### config.mk
export PLATFORM = asap7
export DESIGN_NAME = i2s_adc_rx
export DESIGN_NICKNAME = d
export VERILOG_FILES = /design/src/rtl/audio_pkg.sv /design/src/rtl/sync_fifo.sv /design/src/rtl/i2s_adc_rx.sv
export SDC_FILE = /design/constraint.sdc
export NUM_CORES = 1
export LEC_CHECK = 0
export BUFFER_PORTS_ARGS = -buffer_cell BUFx2_ASAP7_75t_R
export CAP_MARGIN = 20
export CORE_MARGIN = 0.5
export CORE_UTILIZATION = 40
export CORNER = BC
export CTS_BUF_LIST = BUFx4_ASAP7_75t_R BUFx8_ASAP7_75t_R BUFx16f_ASAP7_75t_R
export DETAILED_ROUTE_END_ITERATION = 8
export PLACE_DENSITY = 0.58
export SYNTH_ARGS = -nofsm -noshare
export SYNTH_HDL_FRONTEND = slang
export SYNTH_SLANG_ARGS = --single-unit
export TNS_END_PERCENT = 1
### constraint.sdc
# times in ps, capacitances in fF
create_clock -name clk_50_clk -period 200 [get_ports clk_50_clk]
set_input_delay 10 -clock clk_50_clk [delete_from_list [all_inputs] [get_ports clk_50_clk]]
set_output_delay 10 -clock clk_50_clk [all_outputs]
set_load 2 [all_outputs]
### src/rtl/audio_pkg.sv
`default_nettype none
// ============================================================================
//  Module      : audio_pkg
//  Description : Shared types for the codec audio path: I2S channel select,
//                receive FSM states and stereo pair width helper.
//  Revision    : 1.0  initial release
// ============================================================================
package audio_pkg;

  // Word-select level on the I2S bus: 0 carries left, 1 carries right
  typedef enum logic {
    CH_LEFT  = 1'b0,
    CH_RIGHT = 1'b1
  } i2s_ch_e;

  // Receive FSM: hunt for a left word start, then alternate left/right
  typedef enum logic [1:0] {
    ALIGN = 2'd0,
    LEFT  = 2'd1,
    RIGHT = 2'd2
  } rx_state_e;

  localparam int CHANNELS = 2;

  // Width of one stereo pair {left, right} for a given per-channel width
  function automatic int pair_width(input int data_width);
    return CHANNELS * data_width;
  endfunction

endpackage
`default_nettype wire

### src/rtl/sync_fifo.sv
`default_nettype none
// ============================================================================
//  Module      : sync_fifo
//  Description : Single-clock FIFO with registered count, full/empty flags and
//                simultaneous read/write. A write while full is accepted only
//                if a read happens in the same cycle. The head output holds
//                the last popped value while empty so it never shows X.
//  Revision    : 1.0  initial release
// ============================================================================
module sync_fifo #(
  parameter int DATA  = 48,
  parameter int DEPTH = 4
) (
  input  logic            clk,
  input  logic            rst_n,
  input  logic            wr_en,
  input  logic [DATA-1:0] wr_data,
  input  logic            rd_en,
  output logic [DATA-1:0] rd_data,
  output logic            full,
  output logic            empty
);

  localparam int AW = $clog2(DEPTH);
  localparam logic [AW:0] FULL_CNT = DEPTH[AW:0];

  logic [DATA-1:0] mem [DEPTH];
  logic [DATA-1:0] last_q;
  logic [AW-1:0]   wr_ptr, rd_ptr;
  logic [AW:0]     count;
  logic            rd_fire, wr_fire;

  assign empty   = (count == '0);
  assign full    = (count == FULL_CNT);
  assign rd_fire = rd_en && !empty;
  // Pop is taken first, so a full FIFO can still accept a same-cycle push
  assign wr_fire = wr_en && (!full || rd_fire);
  assign rd_data = empty ? last_q : mem[rd_ptr];

  // Storage array and the copy of the most recently popped head
  always_ff @(posedge clk or negedge rst_n) begin
    if (!rst_n) begin
      for (int i = 0; i < DEPTH; i++) mem[i] <= '0;
      last_q <= '0;
    end else begin
      if (wr_fire) mem[wr_ptr] <= wr_data;
      if (rd_fire) last_q <= mem[rd_ptr];
    end
  end

  // Pointers wrap naturally (power-of-two depth); count tracks occupancy
  always_ff @(posedge clk or negedge rst_n) begin
    if (!rst_n) begin
      wr_ptr <= '0;
      rd_ptr <= '0;
      count  <= '0;
    end else begin
      if (wr_fire) wr_ptr <= wr_ptr + AW'(1);
      if (rd_fire) rd_ptr <= rd_ptr + AW'(1);
      case ({wr_fire, rd_fire})
        2'b10:   count <= count + (AW+1)'(1);
        2'b01:   count <= count - (AW+1)'(1);
        default: count <= count;
      endcase
    end
  end

endmodule
`default_nettype wire

### src/rtl/i2s_adc_rx.sv
`default_nettype none
// ============================================================================
//  Module      : i2s_adc_rx
//  Description : Codec ADC I2S receiver. Oversamples BCLK/ADCLRCK/ADCDAT on
//                the system clock, deserialises MSB-first words and queues
//                complete {left,right} pairs into a small FIFO.
//  Revision    : 1.0  initial release
// ============================================================================
module i2s_adc_rx
  import audio_pkg::*;
#(
  parameter int DATA_WIDTH  = 24,
  parameter int SYNC_STAGES = 2,
  parameter int FIFO_DEPTH  = 4
) (
  input  logic                  clk_50_clk,
  input  logic                  reset_reset_n,
  input  logic                  i2s_bclk,
  input  logic                  i2s_adclrck,
  input  logic                  i2s_adcdat,
  input  logic                  enable,
  output logic                  out_valid,
  input  logic                  out_ready,
  output logic [DATA_WIDTH-1:0] out_left,
  output logic [DATA_WIDTH-1:0] out_right,
  output logic                  overflow,
  input  logic                  overflow_clr
);

  localparam int CW = $clog2(DATA_WIDTH + 1);
  localparam int PW = pair_width(DATA_WIDTH);
  localparam logic [CW-1:0] W_CNT = DATA_WIDTH[CW-1:0];

  logic [SYNC_STAGES-1:0] bclk_sync, lrck_sync, dat_sync;
  logic                   bclk_prev;
  logic                   bclk_rise, dat_s;
  i2s_ch_e                lrck_now, lrck_last;
  logic                   lr_rise, lr_fall, lr_change;
  logic [DATA_WIDTH-1:0]  shift_q, closed_word, left_word_q;
  logic [CW-1:0]          cnt_q;
  rx_state_e              state_q, state_d;
  logic                   latch_left, close_pair;
  logic                   push_q;
  logic [PW-1:0]          pair_q, head;
  logic                   fifo_full, fifo_empty;
  logic                   drop;

  // All three pad inputs share one synchroniser depth so they stay aligned
  always_ff @(posedge clk_50_clk or negedge reset_reset_n) begin
    if (!reset_reset_n) begin
      bclk_sync <= '0;
      lrck_sync <= '0;
      dat_sync  <= '0;
      bclk_prev <= 1'b0;
    end else begin
      bclk_sync <= {bclk_sync[SYNC_STAGES-2:0], i2s_bclk};
      lrck_sync <= {lrck_sync[SYNC_STAGES-2:0], i2s_adclrck};
      dat_sync  <= {dat_sync[SYNC_STAGES-2:0], i2s_adcdat};
      bclk_prev <= bclk_sync[SYNC_STAGES-1];
    end
  end

  assign bclk_rise = bclk_sync[SYNC_STAGES-1] && !bclk_prev;
  assign dat_s     = dat_sync[SYNC_STAGES-1];
  assign lrck_now  = i2s_ch_e'(lrck_sync[SYNC_STAGES-1]);
  assign lr_rise   = bclk_rise && (lrck_last == CH_LEFT)  && (lrck_now == CH_RIGHT);
  assign lr_fall   = bclk_rise && (lrck_last == CH_RIGHT) && (lrck_now == CH_LEFT);
  assign lr_change = lr_rise || lr_fall;

  // Word select as seen at the previous BCLK rise, for change detection
  always_ff @(posedge clk_50_clk or negedge reset_reset_n) begin
    if (!reset_reset_n) lrck_last <= CH_LEFT;
    else if (bclk_rise) lrck_last <= lrck_now;
  end

  // Shift register and saturating bit count; the bit at a word-select change is the delay bit
  always_ff @(posedge clk_50_clk or negedge reset_reset_n) begin
    if (!reset_reset_n) begin
      shift_q <= '0;
      cnt_q   <= '0;
    end else if (bclk_rise) begin
      if (lr_change) begin
        shift_q <= '0;
        cnt_q   <= '0;
      end else if (cnt_q < W_CNT) begin
        shift_q <= {shift_q[DATA_WIDTH-2:0], dat_s};
        cnt_q   <= cnt_q + CW'(1);
      end
    end
  end

  // Short words are left-justified, missing LSBs read as zero
  assign closed_word = shift_q << (W_CNT - cnt_q);

  // FSM state register
  always_ff @(posedge clk_50_clk or negedge reset_reset_n) begin
    if (!reset_reset_n) state_q <= ALIGN;
    else                state_q <= state_d;
  end

  // FSM next state: only a 1->0 word select starts a frame from ALIGN
  always_comb begin
    state_d = state_q;
    if (!enable) begin
      state_d = ALIGN;
    end else begin
      case (state_q)
        ALIGN:   if (lr_fall) state_d = LEFT;
        LEFT:    if (lr_rise) state_d = RIGHT;
        RIGHT:   if (lr_fall) state_d = LEFT;
        default: state_d = ALIGN;
      endcase
    end
  end

  // FSM outputs: capture left word, complete the pair on the closing edge
  always_comb begin
    latch_left = 1'b0;
    close_pair = 1'b0;
    if (enable) begin
      latch_left = (state_q == LEFT)  && lr_rise;
      close_pair = (state_q == RIGHT) && lr_fall;
    end
  end

  // Hold the left word and stage the completed pair for the FIFO push
  always_ff @(posedge clk_50_clk or negedge reset_reset_n) begin
    if (!reset_reset_n) begin
      left_word_q <= '0;
      pair_q      <= '0;
      push_q      <= 1'b0;
    end else begin
      push_q <= close_pair;
      if (latch_left) left_word_q <= closed_word;
      if (close_pair) pair_q      <= {left_word_q, closed_word};
    end
  end

  sync_fifo #(
    .DATA  (PW),
    .DEPTH (FIFO_DEPTH)
  ) u_fifo (
    .clk     (clk_50_clk),
    .rst_n   (reset_reset_n),
    .wr_en   (push_q),
    .wr_data (pair_q),
    .rd_en   (out_ready),
    .rd_data (head),
    .full    (fifo_full),
    .empty   (fifo_empty)
  );

  assign out_valid = !fifo_empty;
  assign out_left  = head[PW-1:DATA_WIDTH];
  assign out_right = head[DATA_WIDTH-1:0];
  assign drop      = push_q && fifo_full && !(out_ready && !fifo_empty);

  // Sticky overflow flag; a new drop beats a simultaneous clear
  always_ff @(posedge clk_50_clk or negedge reset_reset_n) begin
    if (!reset_reset_n)    overflow <= 1'b0;
    else if (drop)         overflow <= 1'b1;
    else if (overflow_clr) overflow <= 1'b0;
  end

endmodule
`default_nettype wire

### asap7_excerpts/config.mk
# From asap7/config.mk (excerpt)
# The design's config.mk overrides what is set with ?=.
export DONT_USE_CELLS          = *x1p*_ASAP7* *xp*_ASAP7*
export DONT_USE_CELLS          += SDF* ICG*
export IO_PLACER_H             ?= M4
export IO_PLACER_V             ?= M5
export MIN_ROUTING_LAYER       ?= M2
export MIN_CLK_ROUTING_LAYER   ?= M4
export MAX_ROUTING_LAYER       ?= M7
### asap7_excerpts/tech.lef
# From asap7/lef/asap7_tech_1x_201209.lef (excerpt)
LAYER M2
  TYPE ROUTING ;
  DIRECTION HORIZONTAL ;
  WIDTH 0.018 ;
  PITCH 0.045 0.036 ;
END M2
LAYER M3
  TYPE ROUTING ;
  DIRECTION VERTICAL ;
  PITCH 0.036 ;
  WIDTH 0.018 ;
END M3
LAYER M4
  TYPE ROUTING ;
  DIRECTION HORIZONTAL ;
  PITCH 0.048 ;
  WIDTH 0.024 ;
END M4
LAYER M5
  TYPE ROUTING ;
  DIRECTION VERTICAL ;
  PITCH 0.048 ;
  WIDTH 0.024 ;
END M5
LAYER M6
  TYPE ROUTING ;
  DIRECTION HORIZONTAL ;
  PITCH 0.064 ;
  WIDTH 0.032 ;
END M6
LAYER M7
  TYPE ROUTING ;
  DIRECTION VERTICAL ;
  PITCH 0.064 ;
  WIDTH 0.032 ;
  TYPE ROUTING ;
  DIRECTION VERTICAL ;
END M7
# From asap7/lef/asap7sc7p5t_28_R_1x_220121a.lef (excerpt)
SITE asap7sc7p5t
  CLASS CORE ;
  SIZE 0.054 BY 0.270 ;
END asap7sc7p5t
### asap7_excerpts/setRC.tcl
# From asap7/setRC.tcl (excerpt)
# kohm/um and fF/um, for estimates until the routed wires are extracted.
set_layer_rc -layer M2 -resistance 4.62311E-02 -capacitance 1.84542E-01
set_layer_rc -layer M3 -resistance 3.63251E-02 -capacitance 1.53955E-01
set_layer_rc -layer M4 -resistance 2.03083E-02 -capacitance 1.89434E-01
set_layer_rc -layer M5 -resistance 1.93005E-02 -capacitance 1.71593E-01
set_layer_rc -layer M6 -resistance 1.18619E-02 -capacitance 1.76146E-01
set_layer_rc -layer M7 -resistance 1.25311E-02 -capacitance 1.47030E-01
set_wire_rc -signal -resistance 3.23151E-02 -capacitance 1.73323E-01
set_wire_rc -clock -resistance 5.13971E-02 -capacitance 1.44549E-01
### asap7_excerpts/cells.lib
/* An excerpt, not the whole library; the values are those that the flow read. It holds, for a
   selection of cell families, the type with the most total area after synthesis of run 1. It also
   covers part of the worst setup path after layout of run 1. Some of that path's arcs have their
   delay table, in full. Further tables are examples, with their first few index points only. All
   files have the units and conditions of the first. Other cells, attributes and tables are omitted.
   */
/* asap7/lib/NLDM/asap7sc7p5t_AO_RVT_FF_nldm_211120.lib.gz */
library (asap7sc7p5t_AO_RVT_FF_nldm_211120) {
  delay_model : table_lookup;
  capacitive_load_unit (1,ff);
  leakage_power_unit : "1pW";
  time_unit : "1ps";
  voltage_unit : "1V";
  nom_temperature : 0;
  nom_voltage : 0.77;
  operating_conditions (PVT_0P77V_0C) {
    process : 1;
    temperature : 0;
    voltage : 0.77;
  }
  power_lut_template (power_template_7x7_x1) {
    variable_1 : input_transition_time;
    variable_2 : total_output_net_capacitance;
  }
  cell (AOI21x1_ASAP7_75t_R) {
    area : 0.11664;
    leakage_power () {
      value : 80.7926;
    }
    pin (Y) {
      direction : output;
      function : "(!A1 * !B) + (!A2 * !B)";
      max_capacitance : 23.04;
      internal_power () {
        related_pin : "B";
        when : "(!A1 * !A2)";
        rise_power (power_template_7x7_x1) {
          index_1 ("5, 10");
          index_2 ("0.36, 0.72");
          values ( \
            "0.3248, 0.329582", \
            "0.319334, 0.321987" \
          );
        }
      }
    }
    pin (A1) {
      direction : input;
      capacitance : 1.23979;
    }
    pin (A2) {
      direction : input;
      capacitance : 1.08977;
    }
    pin (B) {
      direction : input;
      capacitance : 1.24162;
    }
  }
}
/* asap7/lib/NLDM/asap7sc7p5t_INVBUF_RVT_FF_nldm_220122.lib.gz */
library (asap7sc7p5t_INVBUF_RVT_FF_nldm_211120) {
  lu_table_template (delay_template_7x7_x1) {
    variable_1 : input_net_transition;
    variable_2 : total_output_net_capacitance;
  }
  cell (BUFx6f_ASAP7_75t_R) {
    area : 0.1458;
    pin (Y) {
      direction : output;
      function : "A";
      max_capacitance : 184.32;
      timing () {
        related_pin : "A";
        timing_sense : positive_unate;
        timing_type : combinational;
        cell_rise (delay_template_7x7_x1) {
          index_1 ("5, 10, 20, 40, 80, 160, 320");
          index_2 ("2.88, 5.76, 11.52, 23.04, 46.08, 92.16, 184.32");
          values ( \
            "11.1796, 12.8783, 15.8158, 21.211, 31.6714, 52.4367, 93.878", \
            "12.7552, 14.4453, 17.3573, 22.7503, 33.1754, 54.0266, 95.4381", \
            "15.2904, 17.0001, 19.9247, 25.3504, 35.7968, 56.5456, 97.9057", \
            "18.7636, 20.5212, 23.5191, 28.9429, 39.4394, 60.216, 101.649", \
            "23.2679, 25.1298, 28.2278, 33.6601, 44.03, 64.9119, 106.453", \
            "28.7549, 30.8306, 34.1025, 39.6278, 50.11, 70.8639, 112.367", \
            "34.8474, 37.2272, 40.9109, 46.8083, 57.3144, 77.7961, 119.399" \
          );
        }
      }
    }
    pin (A) {
      direction : input;
      capacitance : 1.33316;
    }
  }
}
/* asap7/lib/NLDM/asap7sc7p5t_OA_RVT_FF_nldm_211120.lib.gz */
library (asap7sc7p5t_OA_RVT_FF_nldm_211120) {
  cell (OA21x2_ASAP7_75t_R) {
    area : 0.10206;
    leakage_power () {
      value : 118.393;
    }
    pin (Y) {
      direction : output;
      function : "(A1 * B) + (A2 * B)";
      max_capacitance : 92.16;
    }
    pin (A1) {
      direction : input;
      capacitance : 0.618357;
    }
    pin (A2) {
      direction : input;
      capacitance : 0.64849;
    }
    pin (B) {
      direction : input;
      capacitance : 0.636321;
    }
  }
}
/* asap7/lib/NLDM/asap7sc7p5t_SIMPLE_RVT_FF_nldm_211120.lib.gz */
library (asap7sc7p5t_SIMPLE_RVT_FF_nldm_250407) {
  cell (NAND2x1_ASAP7_75t_R) {
    area : 0.08748;
    cell_leakage_power : 73.0228;
    leakage_power () {
      value : 73.0228;
    }
    pin (Y) {
      direction : output;
      function : "(!A) + (!B)";
      max_capacitance : 46.08;
    }
    pin (A) {
      direction : input;
      capacitance : 1.07898;
    }
    pin (B) {
      direction : input;
      capacitance : 1.08055;
    }
  }
}
/* asap7/lib/NLDM/asap7sc7p5t_SEQ_RVT_FF_nldm_220123.lib */
library (asap7sc7p5t_SEQ_RVT_FF_nldm_220123) {
  lu_table_template (delay_template_7x7) {
    variable_1 : input_net_transition;
    variable_2 : total_output_net_capacitance;
  }
  power_lut_template (passive_power_template_7x1) {
    variable_1 : input_transition_time;
  }
  cell (DFFASRHQNx1_ASAP7_75t_R) {
    area : 0.37908;
    leakage_power () {
      value : 190.671;
    }
    pin (QN) {
      direction : output;
      function : "IQN";
      max_capacitance : 46.08;
      timing () {
        related_pin : "CLK";
        timing_sense : non_unate;
        timing_type : rising_edge;
        cell_rise (delay_template_7x7) {
          index_1 ("5, 10, 20, 40, 80, 160, 320");
          index_2 ("0.72, 1.44, 2.88, 5.76, 11.52, 23.04, 46.08");
          values ( \
            "36.9439, 40.4758, 46.3054, 55.9834, 72.4464, 103.23, 163.707", \
            "38.459, 42.001, 47.8334, 57.5094, 74.0094, 104.727, 165.441", \
            "41.1668, 44.7092, 50.5411, 60.2201, 76.7139, 107.432, 168.159", \
            "45.1073, 48.6359, 54.4694, 64.1477, 80.6348, 111.372, 172.001", \
            "50.24, 53.786, 59.6159, 69.2883, 85.7843, 116.456, 177.253", \
            "56.9003, 60.432, 66.263, 75.9417, 92.3965, 123.158, 183.723", \
            "64.9872, 68.507, 74.3301, 83.9773, 100.474, 131.281, 191.669" \
          );
        }
      }
    }
    pin (CLK) {
      direction : input;
      capacitance : 0.503152;
      internal_power () {
        when : "(!D * !RESETN * !SETN * !QN)";
        rise_power (passive_power_template_7x1) {
          index_1 ("5, 10, 20");
          values ( \
            "0.3345, 0.32966, 0.324972" \
          );
        }
      }
    }
    pin (D) {
      direction : input;
      capacitance : 0.623429;
    }
    pin (RESETN) {
      direction : input;
      capacitance : 0.802909;
    }
    pin (SETN) {
      direction : input;
      capacitance : 1.16446;
    }
    ff (IQN,IQNN) {
      clear : "!SETN";
      clocked_on : "CLK";
      next_state : "!D";
      preset : "!RESETN";
    }
  }
}
Cells and area after synthesis of run 1, for the excerpt's cell types

Instances and area:

| cell type        | count | area (um^2) |
|---|---|---|
| DFFASRHQNx1      | 360   | 136.469 |
| AOI21x1          | 179   | 20.879 |
| NAND2x1          | 211   | 18.458 |
| OA21x2           | 161   | 16.432 |
| BUFx6f           | 1     | 0.146 |
| other types (33) | 980   | 85.701 |
| all cells        | 1892  | 278.084 |

Worst setup path after layout of run 1, arc by arc

Loads are pin plus wire capacitance. Wire resistance can move a delay away from a plain table lookup.

Kind: reg-to-output
Clock arrival at the launching flip-flop: 72.0 ps

Arc by arc:

| cell type   | timing arc | edges        | wire delay to the input (ps) | input transition (ps) | output load (fF) | cell delay (ps) |
|---|---|---|---|---|---|---|
| DFFASRHQNx1 | CLK to QN  | rise to rise | 0.0                          | 16.3                  | 2.16             | 46.6 |
| BUFx6f      | A to Y     | rise to rise | 0.1                          | 23.1                  | 22.85            | 22.6 |
| BUFx6f      | A to Y     | rise to rise | 8.2                          | 37.9                  | 10.29            | 21.2 |
| NAND2x1     | B to Y     | rise to fall | 2.4                          | 17.5                  | 0.53             | 6.6 |
| OA211x2     | B to Y     | fall to fall | 0.0                          | 8.0                   | 0.77             | 25.2 |
| AO21x1      | B to Y     | fall to fall | 0.1                          | 9.7                   | 2.95             | 21.9 |
| OA21x2      | A2 to Y    | fall to fall | 0.7                          | 19.2                  | 0.74             | 19.9 |
| BUFx2       | A to Y     | fall to fall | 0.1                          | 6.6                   | 2.27             | 15.1 |

Data arrival time: 262.7 ps
Data required time: 190.0 ps
Setup slack: -72.7 ps

==> results of run 1 <==
==> worst max-delay path, cell delays in order, from the launching register on <==
cell,delay (ps)
DFFASRHQNx1,47
BUFx6f,23
BUFx6f,21
NAND2x1,7
OA211x2,25
AO21x1,22
OA21x2,20
BUFx2,15
==> power by group through the flow <==
stage | Sequential, uW | Combinational (uW) | Clock [uW]
2_1_floorplan | 2680 | 2770 | 0
3_3_place_gp | 2680 | 3460 | 0
3_5_place_dp | 2690 | 3470 | 0
4_1_cts | 2640 | 3530 | 1980
5_1_grt | 2640 | 3730 | 2060
6_report | 2630 | 3580 | 1950
==> layer usage <==
| metal | track usage | vias to the layer above | wire length (um) |
|---|---|---|---|
| M7 | 0 | - | 0 |
| M6 | 0 | 0 | 2 |
| M5 | 0.00984 | 2 | 82 |
| M4 | 0.0148 | 78 | 415 |
| M3 | 0.197 | 841 | 3040 |
| M2 | 0.245 | 11200 | 2470 |
| M1 | - | 7034 | - |
==> cells by family (layout without fill, tap and decap cells) <==
family / count (synthesis) / count (layout) / share of synthesized area
simple gates: 602 / 602 / 0.190
buf+inv: 272 / 422 / 0.0606
compound gates: 645 / 645 / 0.251
xor+xnor: 12 / 12 / 0.00692
other cells: 1 / 360 / 0.000157
flops: 360 / 360 / 0.491
==> registers in the layout, summed over array words and instances (netlist names) <==
register,cells
u_fifo.mem,192
pair_q,48
u_fifo.last_q,48
left_word_q,24
shift_q,24
cnt_q,5
u_fifo.count,3
bclk_sync,2
dat_sync,2
lrck_sync,2
state_q,2
u_fifo.rd_ptr,2
u_fifo.wr_ptr,2
bclk_prev,1
lrck_last,1
overflow,1
push_q,1
==> how the worst min path moves through the flow <==
stage | to | slack, ps | cells after the start
final | state_q[0] | 5 | 5
after detailed placement | dat_sync[0] | 11 | 1
after global routing | u_fifo.count[0] | 1 | 6
after floorplan | bclk_prev | -7 | 0
after global placement | dat_sync[0] | 11 | 1
after CTS | state_q[0] | 1 | 5
==> final cells by class <==
cell class | instances | area, um^2
Clock inverter | 12 | 1.20
Tap cell | 243 | 7.09
Sequential cell | 360 | 136
Inverter | 123 | 5.51
Tie cell | 360 | 15.7
Clock buffer | 23 | 6.50
Fill cell | 3502 | 364
Timing Repair Buffer | 264 | 26.1
Multi-Input combinational cell | 1259 | 126
==> what timing repair did <==
item | in CTS | in global routing
hold buffers | 35 | 0
cloned | 0 | 0
resized for setup | 27 | 35
endpoints found under the hold margin | 313 | 0
pin swaps | 35 | 24
setup buffers | 0 | 1
endpoints found under the setup margin | 222 | 342
==> cells in the final DEF, fill, tap and decap left out, types with 4 or more instances in the layout <==
cell / n
TIEHIx1: 360
OA21x2: 161
AND2x2: 100
BUFx6f: 56
AO21x1: 131
OA211x2: 96
AND4x1: 4
BUFx3: 108
AOI22x1: 6
INVx2: 8
NOR2x1: 59
NAND2x1: 207
OAI22x1: 10
NAND2x2: 5
DFFASRHQNx1: 360
OR2x2: 29
BUFx16f: 17
BUFx4f: 7
BUFx2: 87
INVx4: 4
BUFx8: 7
BUFx12f: 4
AND3x1: 102
AO21x2: 8
XNOR2x2: 9
OAI21x1: 41
OR3x1: 82
AOI21x1: 179
INVx1: 118
==> metrics by stage <==
stage,power [uW],utilization,cell area [um^2],hold slack [ps]
global route,8430,0.471,324,1.29
floorplan,5450,-,294,-6.90
CTS,8150,0.469,323,1.13
global placement,6140,0.453,312,11.1
detailed placement,6160,0.453,312,11.1
finish,8160,0.471,324,4.95
==> metrics.txt, run 1 <==
outcome finished with violations; failing checks negative setup slack; worst rel slew slack 0.373; Final ANT Viol Nets 0; Reg2Reg Setup Slack -40 ps; routed wire length per instance 2.27 um; vias per cell just over 7; worst slew pin tran 200 ps; Layout area overhead 16.6%; # setup viols final 220; grt total ovfl 0; Reg2Reg Capture Point pair_q[19]; Via Count 19100; routed wire length roughly 6000 um; Critical Path RT 190 ps; total track usage 0.0954; post-synthesis register bit count 360; # IOs 58; Worst setup EP type primary output; share of power burned in registers 0.323; CTS clk-pin slew, worst paths ~16 ps; sequential fraction of the synthesis area 0.491; mean post-synth cell area about 0.15 um^2; clock latency on the worst-skew pair approximately 74 ps; cell area after synthesis ~280 um^2; Port Buffers 57; synth warn 1; die area between 700 and 800 um^2; Distinct cells, synth 38; Clock power frac 0.239; combinational share of power 0.438; kind of critical path register to primary output; Longest Clk Path Bufs 3; top_reg_cell synth DFFASRHQNx1; Row Count 97; Critical Path End out_right[6]; share of cells above drive strength 1 0.305; Yosys top cell area share 0.491; Reg2Reg Depth 6; Post-Place Setup Slack -37.0 ps; setup TNS -5291 ps; Max FO, Critical Path 13; H-tree Lvls 1; clk sinks between 300 and 400; Period minus WS final 273 ps; die span in x 27.4 um; Starting Density 0.404; top-count cell post-synth DFFASRHQNx1; DRC viols 0; Worst Hold Class input port to register; gpl congestion around 0.57; Cell Pwr Density 25200 nW/um^2; Final Cycle Share 1.36; first-pass GRT wire length around 9400 um; ant diodes 0; switching share of power 0.365; unrepaired setup endpoints after global routing yes; DP HPWL 4230 um; CTS Buf Count 20; Starting DRT DRC Count between 400 and 500; Net Switching between 2000 and 3000 uW; async set-reset flop share out of synthesis 1.00; Die Y ~27 um; top post-synthesis cells by area DFFASRHQNx1, AOI21x1, NAND2x1, OA21x2, AO21x1; max_cap viols 0; DRT Pass-1 Iters 4; largest net degree at the start of global routing 50; min-delay src enable; most common library cells after synthesis DFFASRHQNx1, NAND2x1, AOI21x1; max-slew violations 0; biggest area consumer among synthesized cells DFFASRHQNx1; DP Cell Count 2573; Lkg Pwr about 0.19 uW; Final Hold Fails 0; final net count between 2000 and 2500; Core ar. 689 um^2; Post-Synthesis Cells around 1900; Critical Path Source u_fifo.rd_ptr[0]; vias in the first global route roughly 17000; startpoint types register; CTS tree done; Max VDD drop a little under 0.01 V; final setup skew between 10 and 15 ps; Finished Layout Cells between 2000 and 3000; worst r2r src cnt_q[1]; clock root cell BUFx8; Arrival @ worst endpoint approximately 260 ps; PnR worst setup slack -72.7 ps; fmax between 3000 and 4000 MHz; cell internal pwr ~5200 uW
No activity file was read; power rests on OpenSTA's default activity.
==> run 2, diff against run 1 <==
- CELL_PAD_IN_SITES_DETAIL_PLACEMENT: not set -> 0
- CELL_PAD_IN_SITES_GLOBAL_PLACEMENT: not set -> 1
- PLACE_DENSITY: 0.58 -> 0.67
==> run 2 against run 1 <==
Clock power increased by 4%; sequential share of layout area decreased by 0.19 points; count of clock-buffer cells in the layout increased by 2; final cell count unchanged; critical path type unchanged; highest routed layer is now M5; the flow still finishes with violations (negative setup slack); combinational power about the same; hold slack improved by 3.0 ps.
==> metrics.txt, run 2 (same netlist as run 1, synthesis figures left out) <==
Largest regs u_fifo.mem: 192 flops, pair_q: 48 flops, u_fifo.last_q: 48 flops; worst rel slew slack 0.515 (+0.142); min-delay src i2s_adcdat; Max FO, Critical Path 21 (+8); DRT Pass-1 Iters 4 (unchanged); fmax 3710 MHz (+1.3%); unrepaired setup endpoints after global routing yes; DP HPWL 4210 um (-0.49%); DRC viols 0 (unchanged); Final Cycle Share 1.35 (-0.0170); max_cap viols 0 (unchanged); Row Count 97 (unchanged); CP delay by family, top compound AO/OA/AOI/OAI gates; Die Y 27.4 um (unchanged); Starting DRT DRC Count 404 (-9.8%); post-CTS setup buffer count 0 (unchanged); Final ANT Viol Nets 0 (unchanged); die span in x 27.4 um (unchanged); slowest stage delay, CP 43 ps (-4 ps); combinational share of power 0.437 (about the same); worst slew pin tran 155 ps (-45.4 ps); Hold Path Sink dat_sync[0]; startpoint types register; vias in the first global route 17000 (-0.99%); die area 749 um^2 (unchanged); PnR worst setup slack -69.3 ps (+3.40 ps); power after layout 8280 uW (+1.4%); outcome finished with violations; DP Cell Count 2572 (-0.039%); switching share of power 0.362 (-0.00320); Clock power frac 0.246 (+0.007); Cell Pwr Density 25400 nW/um^2 (+0.97%); failing checks negative setup slack; final net count 2395 (-0.042%); Longest Clk Path Bufs 3 (unchanged); max-slew violations 0 (unchanged); Arrival @ worst endpoint 259 ps (-3 ps); grt total ovfl 0 (unchanged); Period minus WS final 269 ps (-3.40 ps); gpl congestion 0.562 (-1.1%); clock root cell BUFx8; Core ar. 689 um^2 (unchanged); most frequent cells in the layout DFFASRHQNx1, TIEHIx1, NAND2x1, AOI21x1, OA21x2; Finished Layout Cells 2644 (unchanged); routed wire length 5960 um (-0.82%); vias per cell 7.13 (-1.5%); first-pass GRT wire length 9420 um (about the same); Net Switching 3000 uW (+0.54%); Worst setup EP type primary output; clock latency on the worst-skew pair 73 ps (about the same); max reg flops 192 (unchanged); clk sinks 360 (unchanged); CTS Buf Count 21 (+5.0%); CTS clk-pin slew, worst paths 15 ps (-2 ps); Most flops, register u_fifo.mem; Final Hold Fails 0 (unchanged); worst r2r src cnt_q[0]; Layout area overhead 17.1%; Via Count 18900 (-1.5%); Max VDD drop 0.0113 V (+14%); share of power burned in registers 0.318 (-0.005); share of cells above drive strength 1 0.303 (-0.00208); Reg2Reg Capture Point pair_q[19]; Starting Density 0.404 (unchanged); Lkg Pwr 0.196 uW (+1.2%); CP Cell Sequence BUFx10, BUFx12f, NAND2x1, OA211x2, AO21x1, OA21x2, BUFx3; Worst Hold Class input port to register; routed wire length per instance 2.25 um (-0.82%); final setup skew 9.47 ps (-0.791 ps); cell internal pwr 5280 uW (+1.9%); Reg2Reg Setup Slack -40 ps (about the same); Critical Path RT 190 ps (about the same); largest net degree at the start of global routing 84 (+68%); CTS tree done; # setup viols final 186 (-15%); # IOs 58 (unchanged); worst path bufs/invs 3 (unchanged); total track usage 0.0948 (-0.000594); kind of critical path register to primary output; sequential cell area 136 um^2 (unchanged); Reg2Reg Depth 8 (+2); multi-input combinational cell area 125 um^2 (-0.27%); Hold Path Depth 7 (+2); fillcell total 3581 (+2.3%); CP max-delay cell DFFASRHQNx1; H-tree Lvls 1 (unchanged); ant diodes 0 (unchanged); Port Buffers 57 (unchanged)
## run 2: cell types whose count changed in the layout (fill, tap and decap cells not counted), moves of 3 or more
cell	previous run	this run
AO21x1	131	134
INVx2	8	5
INVx3	2	5
BUFx3	108	126
AO21x2	8	5
BUFx4f	7	2
BUFx6f	56	59
BUFx2	87	64
## run 2: final cells by class
class,instances,share of cell area
Multi-Input combinational cell,1259,0.385
Timing Repair Buffer,262,0.0833
Clock buffer,25,0.0213
Tap cell,243,0.0218
Sequential cell,360,0.419
Clock inverter,12,0.00466
Inverter,123,0.0170
Tie cell,360,0.0483
## run 2: power by group through the flow
stage | sequential, uW | clock (uW) | combinational [uW]
after floorplan | 2680 | 0 | 2770
after global placement | 2680 | 0 | 3490
after detailed placement | 2690 | 0 | 3510
after CTS | 2630 | 2060 | 3600
after global routing | 2640 | 2140 | 3770
final | 2630 | 2030 | 3610
## run 2: repair_timing
action                                 CTS  global route
pin swaps                                6            12
cloned                                   0             0
endpoints found under the hold margin  315             0
setup endpoints to repair              172           359
resized for setup                       32            32
hold buffers                            35             0
## run 2: worst max path at each step
| stage | start | to | slack, ps | cells after the start |
|---|---|---|---|---|
| after floorplan | cnt_q[0] | pair_q[15] | -21 | 7 |
| after global placement | cnt_q[1] | pair_q[19] | -27 | 8 |
| after detailed placement | cnt_q[1] | pair_q[19] | -27 | 7 |
| after CTS | u_fifo.rd_ptr[0] | out_right[18] | -68 | 7 |
| after global routing | u_fifo.rd_ptr[0] | out_right[8] | -78 | 7 |
| final | u_fifo.rd_ptr[0] | out_right[21] | -69 | 7 |
## run 2: stage by stage
step	setup slack (ps)	cell area [um^2]	TNS [ps]	util	hold WS, ps
finish	-69.3	326	-4712	0.473	7.99
global route	-77.7	326	-6497	0.473	4.33
CTS	-68.5	325	-4763	0.472	0.866
detailed placement	-27.2	313	-1011	0.454	11.1
global placement	-26.7	313	-959	0.454	11.1
floorplan	-20.7	294	-1637	-	-6.90
## run 2: layer usage
layer	global-route usage	up-vias	wire length, um
M1	-	7033	-
M2	0.245	11000	2530
M3	0.196	706	3040
M4	0.0109	79	324
M5	0.0101	0	67
M6	0	0	0
M7	0	-	0
## run 2: worst min-delay path: cells and delay by family
kind | cells | cell delay, ps
buffers and inverters | 7 | 82
==> run 3, diff against run 2 <==
- GPL_ROUTABILITY_DRIVEN: not set -> 0
- GPL_TIMING_DRIVEN: not set -> 0
==> run 3 against run 2 <==
The flow still finishes with violations (negative setup slack); critical path depth rose by 1; sequential share of layout area rose by 0.077 points; power grew 1.7%; worst setup slack got worse by 3.6 ps; largest cell class unchanged.
==> metrics.txt, run 3 (same netlist as run 1, synthesis figures left out) <==
Starting Density 0.404 (unchanged); Most flops, register u_fifo.mem; GR Util M4 0.0156 (+0.00473); outcome finished with violations; final setup skew 8.72 ps (-0.754 ps); CP max-delay cell DFFASRHQNx1; CTS clk-pin slew, worst paths 16 ps (about the same); fillcell total 3636 (+1.5%); Die Y 27.4 um (unchanged); share of cells above drive strength 1 0.302 (-0.00124); kind of critical path register to primary output; sequential cell area 136 um^2 (unchanged); startpoint types register; Period minus WS final 273 ps (+3.64 ps); die area 749 um^2 (unchanged); Worst setup EP type primary output; Arrival @ worst endpoint 263 ps (+4 ps); grt total ovfl 0 (unchanged); DRT Pass-1 Iters 6 (+2); vias per cell 7.34 (+2.9%); final net count 2384 (-0.46%); Via Count 19300 (+2.5%); worst slew pin tran 311 ps (+155 ps); clock root cell BUFx8; clk sinks 360 (unchanged); max-slew violations 0 (unchanged); Max FO, Critical Path 10 (-52%); Final ANT Viol Nets 0 (unchanged); Longest Clk Path Bufs 3 (unchanged); # setup viols final 342 (+84%); routed wire length per instance 2.53 um (+12%); CTS Buf Count 21 (unchanged); slowest stage delay, CP 44 ps (about the same); worst rel slew slack 0.0296 (-0.486); Final Hold Fails 0 (unchanged); clock latency on the worst-skew pair 73 ps (about the same); GR Layer Usage M2 0.262 (+0.0171); Lkg Pwr 0.194 uW (-0.79%); ant diodes 0 (unchanged); Starting DRT DRC Count 519 (+28%); vias in the first global route 17400 (+1.9%); unrepaired setup endpoints after global routing yes; # IOs 58 (unchanged); M3 usage 0.224 (+0.0271); max reg flops 192 (unchanged); DRC viols 0 (unchanged); Row Count 97 (unchanged); Post-Place Setup Slack -56.8 ps (-29.6 ps); PnR worst setup slack -73.0 ps (-3.64 ps); Cell Pwr Density 25900 nW/um^2 (+1.9%); multi-input combinational cell area 125 um^2 (about the same); Hold WS 5.63 ps (-2.36 ps); Largest regs u_fifo.mem: 192 flops, pair_q: 48 flops, u_fifo.last_q: 48 flops; routed wire length 6670 um (+12%); total track usage 0.105 (+0.0105); Layout area overhead 16.9%; die span in x 27.4 um (unchanged); Worst Hold Class input port to register; Port Buffers 56 (-1.8%); most frequent cells in the layout DFFASRHQNx1, TIEHIx1, NAND2x1, AOI21x1, OA21x2; max_cap viols 0 (unchanged); Final Cycle Share 1.36 (+0.0182); largest net degree at the start of global routing 115 (+37%); failing checks negative setup slack; power after layout 8420 uW (+1.7%); Max VDD drop 0.0100 V (-11%); DP HPWL 4870 um (+16%); H-tree Lvls 1 (unchanged); Core ar. 689 um^2 (unchanged); gr busiest metal M2; first-pass GRT wire length 10200 um (+7.8%); CP Cell Sequence BUFx6f, BUFx12f, BUFx6f, NOR2x1, AO21x1, AO21x1, OA21x2, BUFx2; CTS tree done; Critical Path RT 190 ps (about the same); fmax 3660 MHz (-1.3%)
## run 3: cell count changes in the layout (fill, tap and decap cells not counted), moves of 3 or more
cell | before | now
AO21x2 | 5 | 8
INVx3 | 5 | 2
AND3x1 | 102 | 105
BUFx2 | 64 | 116
BUFx3 | 126 | 68
BUFx6f | 59 | 36
BUFx12f | 6 | 13
BUFx8 | 7 | 13
AO21x1 | 134 | 131
BUFx4f | 2 | 13
## run 3: path summary, 6_finish.rpt
path,endpoint,cells past startpoint,start,slack [ps]
max,out_right[21],8,u_fifo.rd_ptr[0],-73
min,dat_sync[0],7,i2s_adcdat,6
max reg2reg,pair_q[15],7,cnt_q[0],-45
min reg2reg,lrck_sync[1],1,lrck_sync[0],31
max in group asynchronous,u_fifo.last_q[11],8,reset_reset_n,5
min in group asynchronous,u_fifo.mem[66],6,reset_reset_n,6
## run 3: power by group
part,total [uW],internal [uW],switching [uW]
combinational,3640,1770,1870
sequential,2660,2460,192
clock,2120,1130,995
total,8420,5360,3060
## run 3: repair_timing
item,4_1_cts,5_1_grt
hold buffers,32,3
endpoints found under the setup margin,365,550
gates cloned,2,0
endpoints found under the hold margin,163,52
pin swaps,3,23
resized for setup,83,151
setup buffers,4,3
## run 3: routing by layer
| metal | vias up | wire length (um) |
|---|---|---|
| M1 | 7012 | - |
| M7 | - | 0 |
| M4 | 92 | 434 |
| M5 | 0 | 98 |
| M3 | 864 | 3450 |
| M2 | 11400 | 2690 |
| M6 | 0 | 0 |
## run 3: final cells by class
class,count,area share
well taps,243,0.0218
clock inverters,6,0.00251
tie cells,360,0.0484
repair buffers,103,0.0281
inverters,123,0.0170
multi-input cells,1259,0.386
flip-flops and latches,360,0.420
plain buffers,148,0.0523
clock buffers,32,0.0246
## run 3: through the flow
| stage | cells | cell area [um^2] | TNS [ps] | utilization |
|---|---|---|---|---|
| 3_5_place_dp | 2553 | 307 | -12027 | 0.445 |
| 2_1_floorplan | 2251 | 294 | -1637 | - |
| 6_report | 2634 | 325 | -8866 | 0.472 |
| 3_3_place_gp | 2550 | 305 | -111810 | 0.443 |
| 5_1_grt | 2634 | 325 | -11281 | 0.472 |
| 4_1_cts | 2628 | 320 | -14412 | 0.465 |
## run 3: worst max-delay path, delay by kind of cell, from the launching register on
kind	cells	cell delay [ps]
AO/OA/AOI/OAI	3	55
buffers and inverters	4	70
flip-flops	1	43
AND/OR/NAND/NOR	1	9
